--- src/rtl/sram_arbiter_if.sv ---
// sram_arbiter_if
//   Bundles the two requester ports and the sram_driver handshake that the
//   arbiter sits between.
//   slave  : the arbiter's view (requests and driver status in; done, read
//            data, status and driver commands out).
//   master : the surrounding system's view (requesters plus the driver).
interface sram_arbiter_if #(
  parameter int ADDR_W = 13,
  parameter int DATA_W = 8
) ();
  // requester side
  logic              req0;
  logic              req1;
  logic              we0;
  logic              we1;
  logic [ADDR_W-1:0] addr0;
  logic [ADDR_W-1:0] addr1;
  logic [DATA_W-1:0] wdata0;
  logic [DATA_W-1:0] wdata1;
  logic              done0;
  logic              done1;
  logic [DATA_W-1:0] rdata;
  logic              busy;
  logic              grant;
  // sram_driver side
  logic              drv_ready;
  logic              drv_start;
  logic              drv_re;
  logic [ADDR_W-1:0] drv_address;
  logic [DATA_W-1:0] drv_wdata;
  logic [DATA_W-1:0] drv_rdata;

  modport slave (
    input  req0, req1, we0, we1, addr0, addr1, wdata0, wdata1,
    input  drv_ready, drv_rdata,
    output done0, done1, rdata, busy, grant,
    output drv_start, drv_re, drv_address, drv_wdata
  );

  modport master (
    output req0, req1, we0, we1, addr0, addr1, wdata0, wdata1,
    output drv_ready, drv_rdata,
    input  done0, done1, rdata, busy, grant,
    input  drv_start, drv_re, drv_address, drv_wdata
  );
endinterface

--- src/rtl/sram_arbiter.sv ---
// sram_arbiter
//   Shares one sram_driver between two requesters (port 0: serial command
//   handler, port 1: pattern/test engine). Round-robin grant, sequences the
//   driver start/ready handshake and returns a done pulse plus read data to
//   the winning port.
// Ports
//   clk   : system clock
//   rstn  : asynchronous reset, active low
//   bus   : sram_arbiter_if.slave - requester ports (req/we/addr/wdata,
//           done/rdata/busy/grant) and driver ports (drv_ready, drv_start,
//           drv_re, drv_address, drv_wdata, drv_rdata)
// All outputs are registered; each output reflects the actions taken on entry
// to the current state (drv_start high during ISSUE, doneN high during RESP).
module sram_arbiter #(
  parameter int ADDR_W    = 13,
  parameter int DATA_W    = 8,
  parameter int BUSY_WAIT = 4     // 1..15
) (
  input  logic           clk,
  input  logic           rstn,
  sram_arbiter_if.slave  bus
);

  localparam logic [2:0] ST_IDLE      = 3'd0;
  localparam logic [2:0] ST_ISSUE     = 3'd1;
  localparam logic [2:0] ST_WAIT_BUSY = 3'd2;
  localparam logic [2:0] ST_WAIT_DONE = 3'd3;
  localparam logic [2:0] ST_RESP      = 3'd4;

  localparam logic [3:0] WAIT_LAST = 4'(BUSY_WAIT - 1);

  logic [2:0]        state_reg,       state_next;
  logic [3:0]        wait_cnt_reg,    wait_cnt_next;
  logic              grant_reg,       grant_next;
  logic              busy_reg,        busy_next;
  logic [1:0]        done_reg,        done_next;
  logic [DATA_W-1:0] rdata_reg,       rdata_next;
  logic              drv_start_reg,   drv_start_next;
  logic              drv_re_reg,      drv_re_next;
  logic [ADDR_W-1:0] drv_address_reg, drv_address_next;
  logic [DATA_W-1:0] drv_wdata_reg,   drv_wdata_next;

  // Per-port request view so the winner can index straight into it.
  logic [1:0]              req_vec;
  logic [1:0]              we_vec;
  logic [1:0][ADDR_W-1:0]  addr_vec;
  logic [1:0][DATA_W-1:0]  wdata_vec;

  assign req_vec   = {bus.req1,   bus.req0};
  assign we_vec    = {bus.we1,    bus.we0};
  assign addr_vec  = {bus.addr1,  bus.addr0};
  assign wdata_vec = {bus.wdata1, bus.wdata0};

  logic winner;
  logic go_resp;

  always_comb begin
    state_next       = state_reg;
    wait_cnt_next    = wait_cnt_reg;
    grant_next       = grant_reg;
    busy_next        = busy_reg;
    done_next        = 2'b00;      // doneN is a single-cycle pulse
    rdata_next       = rdata_reg;
    drv_start_next   = 1'b0;       // drv_start is a single-cycle pulse
    drv_re_next      = drv_re_reg;
    drv_address_next = drv_address_reg;
    drv_wdata_next   = drv_wdata_reg;
    go_resp          = 1'b0;
    // With both ports requesting the one not granted last time wins;
    // otherwise req1 alone decides (req1=0 means only port 0 is asking).
    winner           = (bus.req0 && bus.req1) ? ~grant_reg : bus.req1;

    case (state_reg)
      ST_IDLE: begin
        if (bus.drv_ready && (bus.req0 || bus.req1)) begin
          grant_next       = winner;
          drv_re_next      = ~we_vec[winner];
          drv_address_next = addr_vec[winner];
          drv_wdata_next   = wdata_vec[winner];
          drv_start_next   = 1'b1;
          busy_next        = 1'b1;
          state_next       = ST_ISSUE;
        end
      end
      ST_ISSUE: begin
        wait_cnt_next = 4'd0;
        state_next    = ST_WAIT_BUSY;
      end
      ST_WAIT_BUSY: begin
        if (!bus.drv_ready) begin
          state_next = ST_WAIT_DONE;
        end else if (wait_cnt_reg == WAIT_LAST) begin
          // Driver never showed busy; assume it finished instantly.
          go_resp = 1'b1;
        end else begin
          wait_cnt_next = wait_cnt_reg + 4'd1;
        end
      end
      ST_WAIT_DONE: begin
        if (bus.drv_ready) begin
          go_resp = 1'b1;
        end
      end
      ST_RESP: begin
        busy_next  = 1'b0;
        state_next = ST_IDLE;
      end
      default: begin
        state_next = ST_IDLE;
      end
    endcase

    // Entering RESP: raise done for the granted port and capture read data
    // so both are visible together during the RESP cycle.
    if (go_resp) begin
      state_next           = ST_RESP;
      done_next[grant_reg] = 1'b1;
      if (drv_re_reg) begin
        rdata_next = bus.drv_rdata;
      end
    end
  end

  always_ff @(posedge clk or negedge rstn) begin
    if (!rstn) begin
      state_reg       <= ST_IDLE;
      wait_cnt_reg    <= 4'd0;
      grant_reg       <= 1'b1;     // port 0 wins the first contention
      busy_reg        <= 1'b0;
      done_reg        <= 2'b00;
      rdata_reg       <= '0;
      drv_start_reg   <= 1'b0;
      drv_re_reg      <= 1'b0;
      drv_address_reg <= '0;
      drv_wdata_reg   <= '0;
    end else begin
      state_reg       <= state_next;
      wait_cnt_reg    <= wait_cnt_next;
      grant_reg       <= grant_next;
      busy_reg        <= busy_next;
      done_reg        <= done_next;
      rdata_reg       <= rdata_next;
      drv_start_reg   <= drv_start_next;
      drv_re_reg      <= drv_re_next;
      drv_address_reg <= drv_address_next;
      drv_wdata_reg   <= drv_wdata_next;
    end
  end

  assign bus.done0       = done_reg[0];
  assign bus.done1       = done_reg[1];
  assign bus.rdata       = rdata_reg;
  assign bus.busy        = busy_reg;
  assign bus.grant       = grant_reg;
  assign bus.drv_start   = drv_start_reg;
  assign bus.drv_re      = drv_re_reg;
  assign bus.drv_address = drv_address_reg;
  assign bus.drv_wdata   = drv_wdata_reg;

endmodule

--- src/flat_wrapper.sv ---
// flat-port wrapper written by rule: the top's interface ports become plain ports
module sram_arbiter_flat 
#(
  parameter int ADDR_W    = 13,
  parameter int DATA_W    = 8,
  parameter int BUSY_WAIT = 4             
)
  (clk, rstn, bus_req0, bus_req1, bus_we0, bus_we1, bus_addr0, bus_addr1, bus_wdata0, bus_wdata1, bus_drv_ready, bus_drv_rdata, bus_done0, bus_done1, bus_rdata, bus_busy, bus_grant, bus_drv_start, bus_drv_re, bus_drv_address, bus_drv_wdata);
  sram_arbiter_if #(.ADDR_W(ADDR_W), .DATA_W(DATA_W)) bus_i ();
  input  logic clk;
  input  logic rstn;
  input wire logic [$bits(bus_i.req0)-1:0] bus_req0;
  input wire logic [$bits(bus_i.req1)-1:0] bus_req1;
  input wire logic [$bits(bus_i.we0)-1:0] bus_we0;
  input wire logic [$bits(bus_i.we1)-1:0] bus_we1;
  input wire logic [$bits(bus_i.addr0)-1:0] bus_addr0;
  input wire logic [$bits(bus_i.addr1)-1:0] bus_addr1;
  input wire logic [$bits(bus_i.wdata0)-1:0] bus_wdata0;
  input wire logic [$bits(bus_i.wdata1)-1:0] bus_wdata1;
  input wire logic [$bits(bus_i.drv_ready)-1:0] bus_drv_ready;
  input wire logic [$bits(bus_i.drv_rdata)-1:0] bus_drv_rdata;
  output wire logic [$bits(bus_i.done0)-1:0] bus_done0;
  output wire logic [$bits(bus_i.done1)-1:0] bus_done1;
  output wire logic [$bits(bus_i.rdata)-1:0] bus_rdata;
  output wire logic [$bits(bus_i.busy)-1:0] bus_busy;
  output wire logic [$bits(bus_i.grant)-1:0] bus_grant;
  output wire logic [$bits(bus_i.drv_start)-1:0] bus_drv_start;
  output wire logic [$bits(bus_i.drv_re)-1:0] bus_drv_re;
  output wire logic [$bits(bus_i.drv_address)-1:0] bus_drv_address;
  output wire logic [$bits(bus_i.drv_wdata)-1:0] bus_drv_wdata;
  assign bus_i.req0 = bus_req0;
  assign bus_i.req1 = bus_req1;
  assign bus_i.we0 = bus_we0;
  assign bus_i.we1 = bus_we1;
  assign bus_i.addr0 = bus_addr0;
  assign bus_i.addr1 = bus_addr1;
  assign bus_i.wdata0 = bus_wdata0;
  assign bus_i.wdata1 = bus_wdata1;
  assign bus_i.drv_ready = bus_drv_ready;
  assign bus_i.drv_rdata = bus_drv_rdata;
  assign bus_done0 = bus_i.done0;
  assign bus_done1 = bus_i.done1;
  assign bus_rdata = bus_i.rdata;
  assign bus_busy = bus_i.busy;
  assign bus_grant = bus_i.grant;
  assign bus_drv_start = bus_i.drv_start;
  assign bus_drv_re = bus_i.drv_re;
  assign bus_drv_address = bus_i.drv_address;
  assign bus_drv_wdata = bus_i.drv_wdata;
  sram_arbiter #(.ADDR_W(ADDR_W), .DATA_W(DATA_W), .BUSY_WAIT(BUSY_WAIT)) u_core (.clk(clk), .rstn(rstn), .bus(bus_i));
endmodule
--- config.mk ---
export PLATFORM = ihp-sg13g2
export DESIGN_NAME = sram_arbiter_flat
export DESIGN_NICKNAME = d
export VERILOG_FILES = /design/src/rtl/sram_arbiter_if.sv /design/src/rtl/sram_arbiter.sv /design/src/flat_wrapper.sv
export SDC_FILE = /design/constraint.sdc
export NUM_CORES = 1
export LEC_CHECK = 0
export BUFFER_PORTS_ARGS = -buffer_cell sg13g2_buf_2
export CAP_MARGIN = 0
export CORE_UTILIZATION = 49
export CTS_BUF_LIST = sg13g2_buf_8 sg13g2_buf_16
export DETAILED_ROUTE_END_ITERATION = 16
export PLACE_DENSITY_LB_ADDON = 0.3
export REMOVE_ABC_BUFFERS = 1
export SETUP_SLACK_MARGIN = 0.02
export SYNTH_ARGS = -nofsm -noshare
export SYNTH_HDL_FRONTEND = slang
export SYNTH_SLANG_ARGS = --single-unit
export TNS_END_PERCENT = 10
--- constraint.sdc ---
create_clock -name clk -period 1.17 [get_ports clk]
set_clock_uncertainty 0.05 [all_clocks]
set_input_delay 0.0585 -clock clk [delete_from_list [all_inputs] [get_ports clk]]
set_output_delay 0.0585 -clock clk [all_outputs]
set_load 0.005 [all_outputs]
Word-level counts from Yosys, hierarchy flattened
Cells that the tools add are included.
{"block": "word_totals", "reg_bits": 42, "latch_bits": 0, "ram_bits": 0, "mem_bits_ro": 0, "inputBits": 57, "out_inout_bits": 35, "elab_cells": 64, "n_memories": 0}
{"block": "classes", "n_addsub": 1, "multipliers": 0, "div": 0, "n_lt_le_gt_ge": 3, "n_eq_ne": 11, "shift": 0, "n_mux": 25, "n_bitwise": 2, "reduce_logical": 12}
{"op": "2-to-1 mux 13 bit", "n": 2}
{"op": "2-to-1 mux 8 bit", "n": 2}
{"op": "case mux 3 bit (4 select lines)", "n": 1}
{"op": "2-to-1 mux 1 bit", "n": 10}
{"op": "2-to-1 mux 3 bit", "n": 3}
{"op": "2-to-1 mux 4 bit", "n": 2}
{"op": "case mux 4 bit (2 select lines)", "n": 1}
{"op": "equality test 3 x 2 -> 1 bit (second input constant)", "n": 2}
{"op": "AND reduction 2 bit", "n": 3}
{"op": "AND reduction 3 bit", "n": 2}
{"op": "adder 4 x 1 -> 4 bit (second input constant)", "n": 1}
{"op": "equality test 4 x 2 -> 1 bit (second input constant)", "n": 1}
{"op": "less-than comparator 1 x 2 -> 1 bit (second input constant)", "n": 2}
{"op": "inequality test 2 x 1 -> 1 bit (second input constant)", "n": 2}
{"op": "inequality test 2 bit (second input constant)", "n": 2}
{"op": "case mux 1 bit (2 select lines)", "n": 2}
{"op": "nonzero test 2 bit", "n": 2}
{"op": "equality test 3 x 1 -> 1 bit (second input constant)", "n": 1}
{"op": "equality test 3 bit (second input constant)", "n": 1}
{"op": "logical AND 1 bit", "n": 3}
{"op": "zero test 3 bit", "n": 1}
{"op": "inequality test 3 x 1 -> 1 bit (second input constant)", "n": 1}
{"op": "inequality test 3 x 2 -> 1 bit (second input constant)", "n": 1}
{"op": "2-to-1 mux 2 bit", "n": 1}
{"op": "other kinds (4)", "n": 5}

Longest topological paths before layout
Gate-level depths: netlist of run 1.
{"block": "logic_depth", "depth_word": 6, "ltp_mapped": 6, "ltp_nobuf": 4}

Worst setup path after synthesis of run 1
No wires, ideal clock.
{"block": "synth_timing", "path_kind": "flip-flop to flip-flop", "start": "reg u_core.state_reg[1]", "end": "reg u_core.rdata_reg[0] (netlist: u_core.bus.rdata[0])", "setup_time_ns": 0.122, "t_arrival_ns": 0.890, "required_time_ns": 0.998, "slack_ns": 0.108, "path_stages_with_launch": 6, "path_buffers": 2, "synth_period_minus_slack_ns": 1.062, "cell_sequence": "dfrbpq_1 -> buf_8 -> nand3b_1 -> buf_4 -> nor3_2 -> mux2_1"}
{"block": "synth_via", "elab_chain_cells": 3, "word_cells_on_any_way": 4, "classes_between": "eq/ne: 2; mux: 1; reduce/logical: 1"}
{"element": "start, declared", "line": "sram_arbiter.sv:32", "source": "logic [2:0] state_reg, state_next;"}
{"element": "start signal, assigned", "line": "sram_arbiter.sv:137", "source": "state_reg <= state_next;"}
{"element": "equality test 3 x 2 -> 1 bit", "line": "sram_arbiter.sv:73", "source": "case (state_reg)"}
{"element": "case mux 1 bit (2 select lines) *", "line": "sram_arbiter.sv:73"}
{"element": "AND reduction 2 bit (no line) *"}
{"element": "end signal, assigned", "line": "sram_arbiter.sv:142", "source": "rdata_reg <= rdata_next;"}
{"element": "end, declared", "line": "sram_arbiter.sv:37", "source": "logic [DATA_W-1:0] rdata_reg, rdata_next;"}
Every way passes the cells marked *; elsewhere a longest branch is shown, timed or not.
A chain may end at the register's enable or synchronous reset.

Worst setup path in the final report of run 1
{"block": "layout_timing", "start": "reg u_core.grant_reg (netlist: u_core.bus.grant)", "end": "reg u_core.drv_wdata_reg[1] (netlist: u_core.bus.drv_wdata[1])"}
{"block": "layout_via", "elab_chain_cells": 4}
{"element": "start, declared", "line": "sram_arbiter.sv:34", "source": "logic grant_reg, grant_next;"}
{"element": "start signal, assigned", "line": "sram_arbiter.sv:139", "source": "grant_reg <= grant_next;"}
{"element": "NOT 1 bit", "line": "sram_arbiter.sv:71", "source": "winner = (bus.req0 && bus.req1) ? ~grant_reg : bus.req1;"}
{"element": "2-to-1 mux 1 bit", "line": "sram_arbiter.sv:71"}
{"element": "2-to-1 mux 8 bit (implied by the code) (2 in series)", "line": "sram_arbiter.sv:79", "source": "drv_wdata_next = wdata_vec[winner];"}
{"element": "end signal, assigned", "line": "sram_arbiter.sv:146", "source": "drv_wdata_reg <= drv_wdata_next;"}
{"element": "end, declared", "line": "sram_arbiter.sv:41", "source": "logic [DATA_W-1:0] drv_wdata_reg, drv_wdata_next;"}
Every way passes these cells. The select of a mux whose other input is x is not followed.

==> metrics.md, run 1 <==
| Metric | Value |
|---|---|
| IO Count | `between 90 and 100` |
| Largest register FFs | `13` |
| Post-synthesis cell area | `0.003573 sq mm` |
| Routed vias | `1,501` |
| CTS max path bufs | `2` |
| Pre-CTS setup slack | `0.04714 ns` |
| Worst vdd ir | `0.01830 V` |
| Minimum clock period | `1.114 ns` |
| CTS buffer count | `9` |
| CTS tree | `built` |
| Arr. time, crit path | `1.12 ns` |
| Final slew viol count | `0` |
| DR iter-0 viols | `54` |
| Root buf cell | `buf_8` |
| Setup TNS | `0 ns` |
| Worst setup path start | `u_core.bus.grant` |
| Layout cell share with drive strength beyond 1 | `0.4133` |
| Crit Reg-Reg Startpoint | `u_core.bus.grant` |
| DRC viols | `0` |
| Fin crit share | `0.9521` |
| CTS-repair resized insts | `0` |
| Post-DP HPWL | `5979 um` |
| Final Hold Viols | `0` |
| #FFs+latches synth | `42` |
| H-Tree Depth | `3` |
| CP required | `1.18 ns` |
| Die height | `120.4 um` |
| GR Overflow Total | `0` |
| Relative slew margins | `0.8928` |
| Row count | `22` |
| Synthesis warning total | `1` |
| Pwr dens | `1139 mW/mm^2` |
| Metal2 wire length | `3782 um` |
| # diodes | `0` |
| Count leader, synth | `mux2_1` |
| TritonRoute pass-1 iters | `4` |
| Gpl congestion | `0.5778` |
| Outcome | `finished clean` |
| CP endpoint kind | `register` |
| Fin nets | `between 300 and 400` |
| Hold WC Path Type | `input pin to register` |
| Max-cap violations | `0` |
| GRT Resource Usage Total | `0.06894` |
| DP Area | `0.004463 sq mm` |
| Sequential area share after synthesis | `0.5759` |
| Distinct cell type count after synthesis | `25` |
| Crit path launch type | `register` |
| Mapped Cells | `154` |
| Top-area cell type share of the netlist area | `0.5759` |
| RSZ-0062 raised after global routing | `true` |
| Total Die Area | `0.01449 sq mm` |
| Area Overhead vs Synth | `32.10%` |
| CTS Hold Buffers Added | `0` |
| Buf+Inv Stages, Crit Path | `1` |
| FMAX | `0.8977 GHz` |
| Tightest Pin Transition | `0.2689 ns` |
| Port bufs | `a little over 90` |
| Area leader, netlist | `dfrbpq_1` |
| First-pass GRT wire length | `10,480 um` |
| Setup violators final | `0` |
| Vias in the first global route | `1,591` |
| Critical path's largest stage delay | `0.24 ns` |
| DR vias/cell | `5.539` |
| Syn Area/Cell | `23.20 sq um` |
| Top cells by count, synth | `mux2_1 (51), dfrbpq_1 (42), o21ai_1 (10)` |
| WL final | `roughly 7300 um` |
| CP most frequent cell | `mux2_1` |
| Clock transition at path regs | `around 0.030 ns` |
| Final core utilization | `0.6680` |
| Pleak | `between 150 and 200 nW` |
| Starting Density | `0.5056` |
| Final setup margin | `roughly 0.056 ns` |
| Final instance area | `0.004719 sq mm` |
| Crit-path leading delay family | `multiplexers` |
| Hold Path Origin | `bus_drv_rdata[6]` |
| CP Class | `register to register` |
| Hold WS | `0.03285 ns` |
| # Post-CTS Setup Buffers | `0` |
| Tap cells | `0` |
| ANT nets after route | `0` |
| Die width | `120.4 um` |
| Clock tree sinks | `42` |
| Largest net degree at the start of global routing | `9` |
| Metal4 Routed Length | `120 um` |
| Top cells by area, synth | `dfrbpq_1 (58%), mux2_1 (26%), o21ai_1 (2.5%)` |
| WL per Instance | `around 27 um` |
| Slowest stage cell on the critical path | `o21ai_1` |
| CP cell instances | `o21ai_1 > buf_2 > mux2_1 > mux2_1` |
| Core Region | `0.007065 sq mm` |
| Antenna violations before repair | `0` |
| Ys flop type | `dfrbpq_1` |
| Clock latency on the worst-skew pair | `0.17 ns` |
| Largest fanout on the critical path | `8` |
| Metal3 WL | `3382 um` |
| Max-fanout violation count | `0` |
metrics by stage:
| step | cells | power, mW |
|---|---|---|
| finish | 271 | 5.376 |
| global route | 271 | 5.630 |
| CTS | 271 | 5.423 |
| detailed placement | 256 | 4.467 |
| global placement | 256 | 4.432 |
| floorplan | 144 | 3.768 |
worst paths after layout:
path | endpoint | slack [ns] | depth (start not counted)
worst min register to register | u_core.done_reg[1] | 0.23 | 1
max in group asynchronous | u_core.wait_cnt_reg[3] | 0.64 | 3
worst max-delay path | u_core.bus.drv_wdata[1] | 0.06 | 4
worst min-delay path | u_core.bus.rdata[6] | 0.03 | 2
worst max register to register | u_core.bus.drv_wdata[1] | 0.06 | 4
min in group asynchronous | u_core.bus.drv_address[6] | 0.07 | 1
logic make-up after synthesis:
kind of cell	after synthesis	share of synthesized area
AOI/OAI and AO/OA	18	0.05078
buffers and inverters	18	0.04672
DFF	42	0.5759
and+or+nand+nor	25	0.06755
muxes	51	0.2590
placed cells by master (no fill, tap or decap):
master / count
a221oi_1: 2
nor2b_1: 1
o21ai_1: 10
nand3b_1: 1
mux2_1: 51
nand4_1: 1
and2_1: 1
inv_1: 14
nor4_1: 2
a21oi_2: 1
nor3_2: 1
dfrbpq_1: 42
and4_1: 1
nor3_1: 7
nand2_1: 1
buf_4: 1
nand3_1: 1
a21oi_1: 4
buf_8: 10
nor2_1: 4
or2_1: 1
nand2b_1: 2
nor4_2: 1
buf_2: 98
a22oi_1: 1
buf_1: 12
metal layers:
layer	vias up	share of wire	GRT usage
Metal5	-	0	0
Metal4	0	0.016	0
Metal3	32	0.46	0.1134
Metal2	650	0.52	0.1686
Metal1	819	-	-
area by class of cell:
class                      instances  area, sq um
fill                             331         2346
sequential                        42         2058
multi-input combinational         94         1359
timing repair buffer             112         1014
clock buffer                       9        212.3
inverter                           8        43.55
clock inverter                     6        32.66
where the power goes:
group,switching [mW],internal (mW)
Combinational,0.552,0.848
Clock,0.363,0.580
Sequential,0.224,2.81
Total,1.14,4.24
Note: power is estimated with default switching activity, not from simulation.
==> run 2, diff against run 1 <==
GPL_TIMING_DRIVEN = 0   (was unset)
==> metrics.md, run 2 (synthesized netlist as in run 1, its figures left out) <==
| Metric | Value |
|---|---|
| H-Tree Depth | `3` |
| Pleak | `~170 nW` |
| WHS Endpoint | `u_core.bus.rdata[0]` |
| Reg power frac | `0.551` |
| Routed vias | `1,540` |
| Net Sw Frac | `0.2176` |
| ANT nets after route | `0` |
| Switching power | `1.199 mW` |
| Setup TNS | `0 ns` |
| Fin crit share | `0.9541` |
| Outcome | `finished clean` |
| Clock latency on the worst-skew pair | `0.17 ns` |
| R2r setup slk | `0.05 ns` |
| RR Endpoint | `u_core.bus.drv_address[11]` |
| IO Count | `a little over 90` |
| WL final | `just under 8000 um` |
| Layout cell share with drive strength beyond 1 | `0.4128` |
| Die width | `120.4 um` |
| Tap cells | `0` |
| Non-Filler Instances | `281` |
| Max-fanout violation count | `0` |
| Final Hold Viols | `0` |
| Root buf cell | `buf_8` |
| Setup violators final | `0` |
| Area Overhead vs Synth | `36.01%` |
| Antenna violations before repair | `0` |
| Worst setup path start | `u_core.state_reg[2]` |
| Die height | `roughly 120 um` |
| CP Class | `register to register` |
| Relative slew margins | `0.9043` |
| Clock group share of total power | `0.172` |
| Hold WC Path Type | `input pin to register` |
| CTS Hold Buffers Added | `0` |
| Hold Path Origin | `bus_drv_rdata[0]` |
| Total Die Area | `0.01449 sq mm` |
| Metal3 WL | `about 3500 um` |
| # diodes | `0` |
| RSZ-0062 raised after global routing | `true` |
| GR Overflow Total | `0` |
| CP required | `roughly 1.2 ns` |
| Vias in the first global route | `1,684` |
| Fin nets | `334` |
| GRT Resource Usage Total | `0.07503` |
| Commonest non-fill, non-tap cells in the layout | `buf_2 (95), mux2_1 (51), dfrbpq_1 (41)` |
| Crit Reg-Reg Startpoint | `u_core.state_reg[2]` |
| Port bufs | `91` |
| CTS buffer count | `9` |
| Post-DP HPWL | `~6000 um` |
| Gpl congestion | `0.5657` |
| Pwr dens | `1134 mW/mm^2` |
| Largest register FFs | `13` |
| Tightest Pin Transition | `0.2400 ns` |
| Metal2 wire length | `4259 um` |
| TritonRoute pass-1 iters | `4` |
| WL per Instance | `28.12 um` |
| Most common cell after layout, fill and taps aside | `buf_2` |
| WHS Path Cells | `2` |
| Arr. time, crit path | `roughly 1.1 ns` |
| Max-cap violations | `0` |
| Layout fillers | `334` |
| Starting Density | `0.5056` |
| Clock transition at path regs | `roughly 0.030 ns` |
| Combinational share of power | `0.278` |
| Core Region | `0.007065 sq mm` |
| Largest fanout on the critical path | `8` |
| DR iter-0 viols | `55` |
| Clock tree sinks | `42` |
| Metal4 Routed Length | `117 um` |
| DRC viols | `0` |
| Row count | `22` |
| Largest net degree at the start of global routing | `9` |
| First-pass GRT wire length | `11,590 um` |
| CTS max path bufs | `2` |
| DR vias/cell | `5.480` |
| FF-to-FF path depth | `5` |
| FMAX | `0.8958 GHz` |
| CP endpoint kind | `register` |
| Final slew viol count | `0` |
| Worst vdd ir | `0.006166 V` |
| Placed Cells incl. Taps | `between 200 and 300` |
| Final core utilization | `0.6877` |
| Internal power consumption | `4.311 mW` |
| Minimum clock period | `1.116 ns` |
| CTS tree | `built` |
| Crit path launch type | `register` |
[run 2: cell count changes in the layout (fill, tap and decap cells not counted)]
cell	before	now
dfrbpq_2	0	1
buf_2	98	95
buf_8	10	13
buf_1	12	19
dfrbpq_1	42	41
buf_4	1	4
[run 2: through the flow]
step / area [sq um] / hold WS, ns / total power [mW] / worst slack, ns
2_1_floorplan: 3449 / 0.1055 / 3.768 / -1.218
3_3_place_gp: 4275 / 0.2068 / 4.445 / -1.920
3_5_place_dp: 4405 / 0.2053 / 4.448 / -0.5242
4_1_cts: 4815 / 0.03202 / 5.489 / 0.002886
5_1_grt: 4859 / 0.03237 / 5.779 / -0.01468
6_report: 4859 / 0.03719 / 5.510 / 0.05366
[run 2: final cells by class]
cell class              count  area [sq um]  share of cell area
multi-input cells          94          1359              0.2797
inverters                   8         43.55            0.008962
clock inverters             6         32.66            0.006721
flip-flops and latches     42          2059              0.4238
clock buffers               9         212.3             0.04369
repair buffers            122          1152              0.2371
[run 2: worst max path at each step]
stage               cells past startpoint                          to  slack, ns
finish                                  5  u_core.bus.drv_address[11]       0.05
global route                            5      u_core.wait_cnt_reg[1]      -0.01
floorplan                               2   u_core.bus.drv_address[0]      -1.22
CTS                                     4     u_core.bus.drv_wdata[3]      0.003
detailed placement                      6   u_core.bus.drv_address[8]      -0.52
global placement                        2   u_core.bus.drv_address[9]      -1.92
[run 2: what timing repair did]
action,in CTS,in global routing
setup endpoints to repair,35,33
setup buffers,13,1
resized for setup,13,10
pin swaps,3,2
[run 2: layer usage]
layer	up-vias	track usage	share of wire
Metal1	840	-	-
Metal2	674	0.1864	0.54
Metal3	26	0.1194	0.45
Metal4	0	0.002309	0.015
Metal5	-	0	0
[run 2: critical path, stage by stage (launching register included)]
cell and delay, ns:
dfrbpq_2 0.20, buf_8 0.09, nor4_2 0.21, buf_2 0.15, buf_4 0.13, mux2_1 0.17
[run 2: power by group through the flow]
stage / Sequential [mW] / Clock, mW / Combinational [mW]
after global placement: 3.08 / 0 / 1.37
after global routing: 3.09 / 1.02 / 1.67
after floorplan: 3.05 / 0 / 0.714
after detailed placement: 3.03 / 0 / 1.41
final: 3.03 / 0.946 / 1.53
after CTS: 3.04 / 0.961 / 1.49
==> run 3, diff against run 2 <==
CORE_UTILIZATION = 44   (was 49)
clock period = 1 ns   (was 1.17 ns; I/O delays follow)
==> metrics.md, run 3 (synthesized netlist as in run 1, its figures left out) <==
| Metric | Value |
|---|---|
| CP endpoint kind | `register` |
| Relative slew margins | `0.9013` |
| Failing checks | `negative setup slack` |
| Minimum clock period | `1.036 ns` |
| Largest register FFs | `13` |
| GR Overflow Total | `0` |
| Hold WS | `about 0.026 ns` |
| RR Endpoint | `u_core.bus.drv_address[12]` |
| CP Class | `register to register` |
| Tightest Pin Transition | `0.2475 ns` |
| RSZ-0062 raised after global routing | `true` |
| FF-to-FF path depth | `6` |
| Pleak | `around 220 nW` |
| # diodes | `0` |
| Clock tree sinks | `42` |
| Starting Density | `0.4578` |
| First-pass GRT wire length | `12,050 um` |
| Vias in the first global route | `1,776` |
| Fin nets | `341` |
| Clock transition at path regs | `0.03 ns` |
| Hold WC Path Type | `input pin to register` |
| Outcome | `complete, but fails checks` |
| WL final | `just under 8000 um` |
| GRT Resource Usage Total | `0.07076` |
| R2r setup slk | `-0.04 ns` |
| DR iter-0 viols | `61` |
| Commonest non-fill, non-tap cells in the layout | `buf_2 (99), mux2_1 (51), dfrbpq_1 (36)` |
| Most common cell after layout, fill and taps aside | `buf_2` |
| Max-fanout violation count | `0` |
| WHS Endpoint | `u_core.bus.rdata[7]` |
| Area of the multi-input gates | `approximately 0.0014 sq mm` |
| CTS Hold Buffers Added | `0` |
| FMAX | `just under 1 GHz` |
| Arr. time, crit path | `approximately 1.0 ns` |
| Setup violators final | `28` |
| Register area | `0.002068 sq mm` |
| Core Region | `a little under 0.008 sq mm` |
| ANT nets after route | `0` |
| Crit Reg-Reg Startpoint | `u_core.state_reg[1]` |
| Layout cell share with drive strength beyond 1 | `0.4583` |
| Gpl congestion | `about 0.59` |
| Crit path launch type | `register` |
| IO Count | `slightly above 90` |
| Layout fillers | `361` |
| Final core utilization | `0.6482` |
| Worst vdd ir | `0.01145 V` |
| CP required | `1.00 ns` |
| Antenna violations before repair | `0` |
| WHS Path Cells | `2` |
| Root buf cell | `buf_8` |
| CTS tree | `built` |
| Final setup margin | `-0.03559 ns` |
| WL per Instance | `approximately 27 um` |
| Fin crit share | `1.036` |
| Routed vias | `1,600` |
| CTS max path bufs | `2` |
| Hold Path Origin | `bus_drv_rdata[7]` |
| Area Overhead vs Synth | `41.59%` |
| Final slew viol count | `0` |
| Clock latency on the worst-skew pair | `0.17 ns` |
| Tap cells | `0` |
| Row count | `23` |
| Post-DP HPWL | `6049 um` |
| CTS buffer count | `9` |
| Pwr dens | `between 1000 and 1500 mW/mm^2` |
| DRC viols | `0` |
| Largest fanout on the critical path | `8` |
| TritonRoute pass-1 iters | `4` |
| H-Tree Depth | `3` |
| Die height | `125.1 um` |
| Final Hold Viols | `0` |
| Pre-CTS setup slack | `-0.5636 ns` |
| Max-cap violations | `0` |
| Largest net degree at the start of global routing | `9` |
| Total Die Area | `0.01565 sq mm` |
| Die width | `125.1 um` |
| Port bufs | `91` |
| DR vias/cell | `5.556` |
-- run 3: changes by cell type in the layout (fill, tap and decap cells not counted), moves of 2 or more --
cell | before | now
dfrbpq_1 | 41 | 36
buf_2 | 95 | 99
buf_1 | 19 | 17
dfrbpq_2 | 1 | 6
buf_16 | 0 | 2
buf_8 | 13 | 16
-- run 3: worst max-delay path, cell delays in order, from the launching register on --
cell and delay, ns:
dfrbpq_2 0.19, buf_8 0.07, nor4_2 0.14, buf_2 0.14
buf_8 0.09, buf_16 0.07, mux2_1 0.15
-- run 3: power breakdown --
group	internal [mW]	switching, mW	total, mW
registers	3.31	0.266	3.57
logic	1.24	0.738	1.98
clock network	0.679	0.435	1.11
-- run 3: worst max path at each step --
stage | start | endpoint | cells after the start
2_1_floorplan | u_core.state_reg[0] | u_core.bus.drv_address[0] | 2
3_3_place_gp | u_core.state_reg[0] | u_core.bus.drv_wdata[1] | 2
3_5_place_dp | u_core.state_reg[2] | u_core.bus.drv_address[3] | 6
4_1_cts | u_core.state_reg[2] | u_core.bus.rdata[1] | 6
5_1_grt | u_core.bus.grant | u_core.bus.drv_wdata[4] | 6
6_report | u_core.state_reg[1] | u_core.bus.drv_address[12] | 6
-- run 3: timing repair --
| item | in CTS | in global routing |
|---|---|---|
| resized for setup | 34 | 10 |
| endpoints found under the setup margin | 38 | 34 |
| setup buffers | 21 | 2 |
| pin swaps | 2 | 6 |
-- run 3: metrics by stage --
| step | TNS (ns) | instances | instance area (sq um) | power [mW] |
|---|---|---|---|---|
| after floorplan | -35.81 | 144 | 3449 | 4.409 |
| after global routing | -1.804 | 288 | 5059 | 6.987 |
| after global placement | -56.17 | 235 | 4275 | 5.210 |
| final | -0.5630 | 288 | 5059 | 6.663 |
| after detailed placement | -13.16 | 253 | 4405 | 5.209 |
| after CTS | -0.2631 | 287 | 5013 | 6.670 |
-- run 3: final cells by class --
type                       count  share of cell area
clock buffer                   9             0.04197
clock inverter                 6            0.006456
timing repair buffer         129              0.2640
inverter                       8            0.008967
sequential                    42              0.4089
multi-input combinational     94              0.2697
-- run 3: metal layers --
metal,up-vias,wire length [um],global-route usage
Metal5,-,0,0
Metal1,849,-,-
Metal2,715,3763,0.1699
Metal4,0,196,0
Metal3,36,3819,0.1191
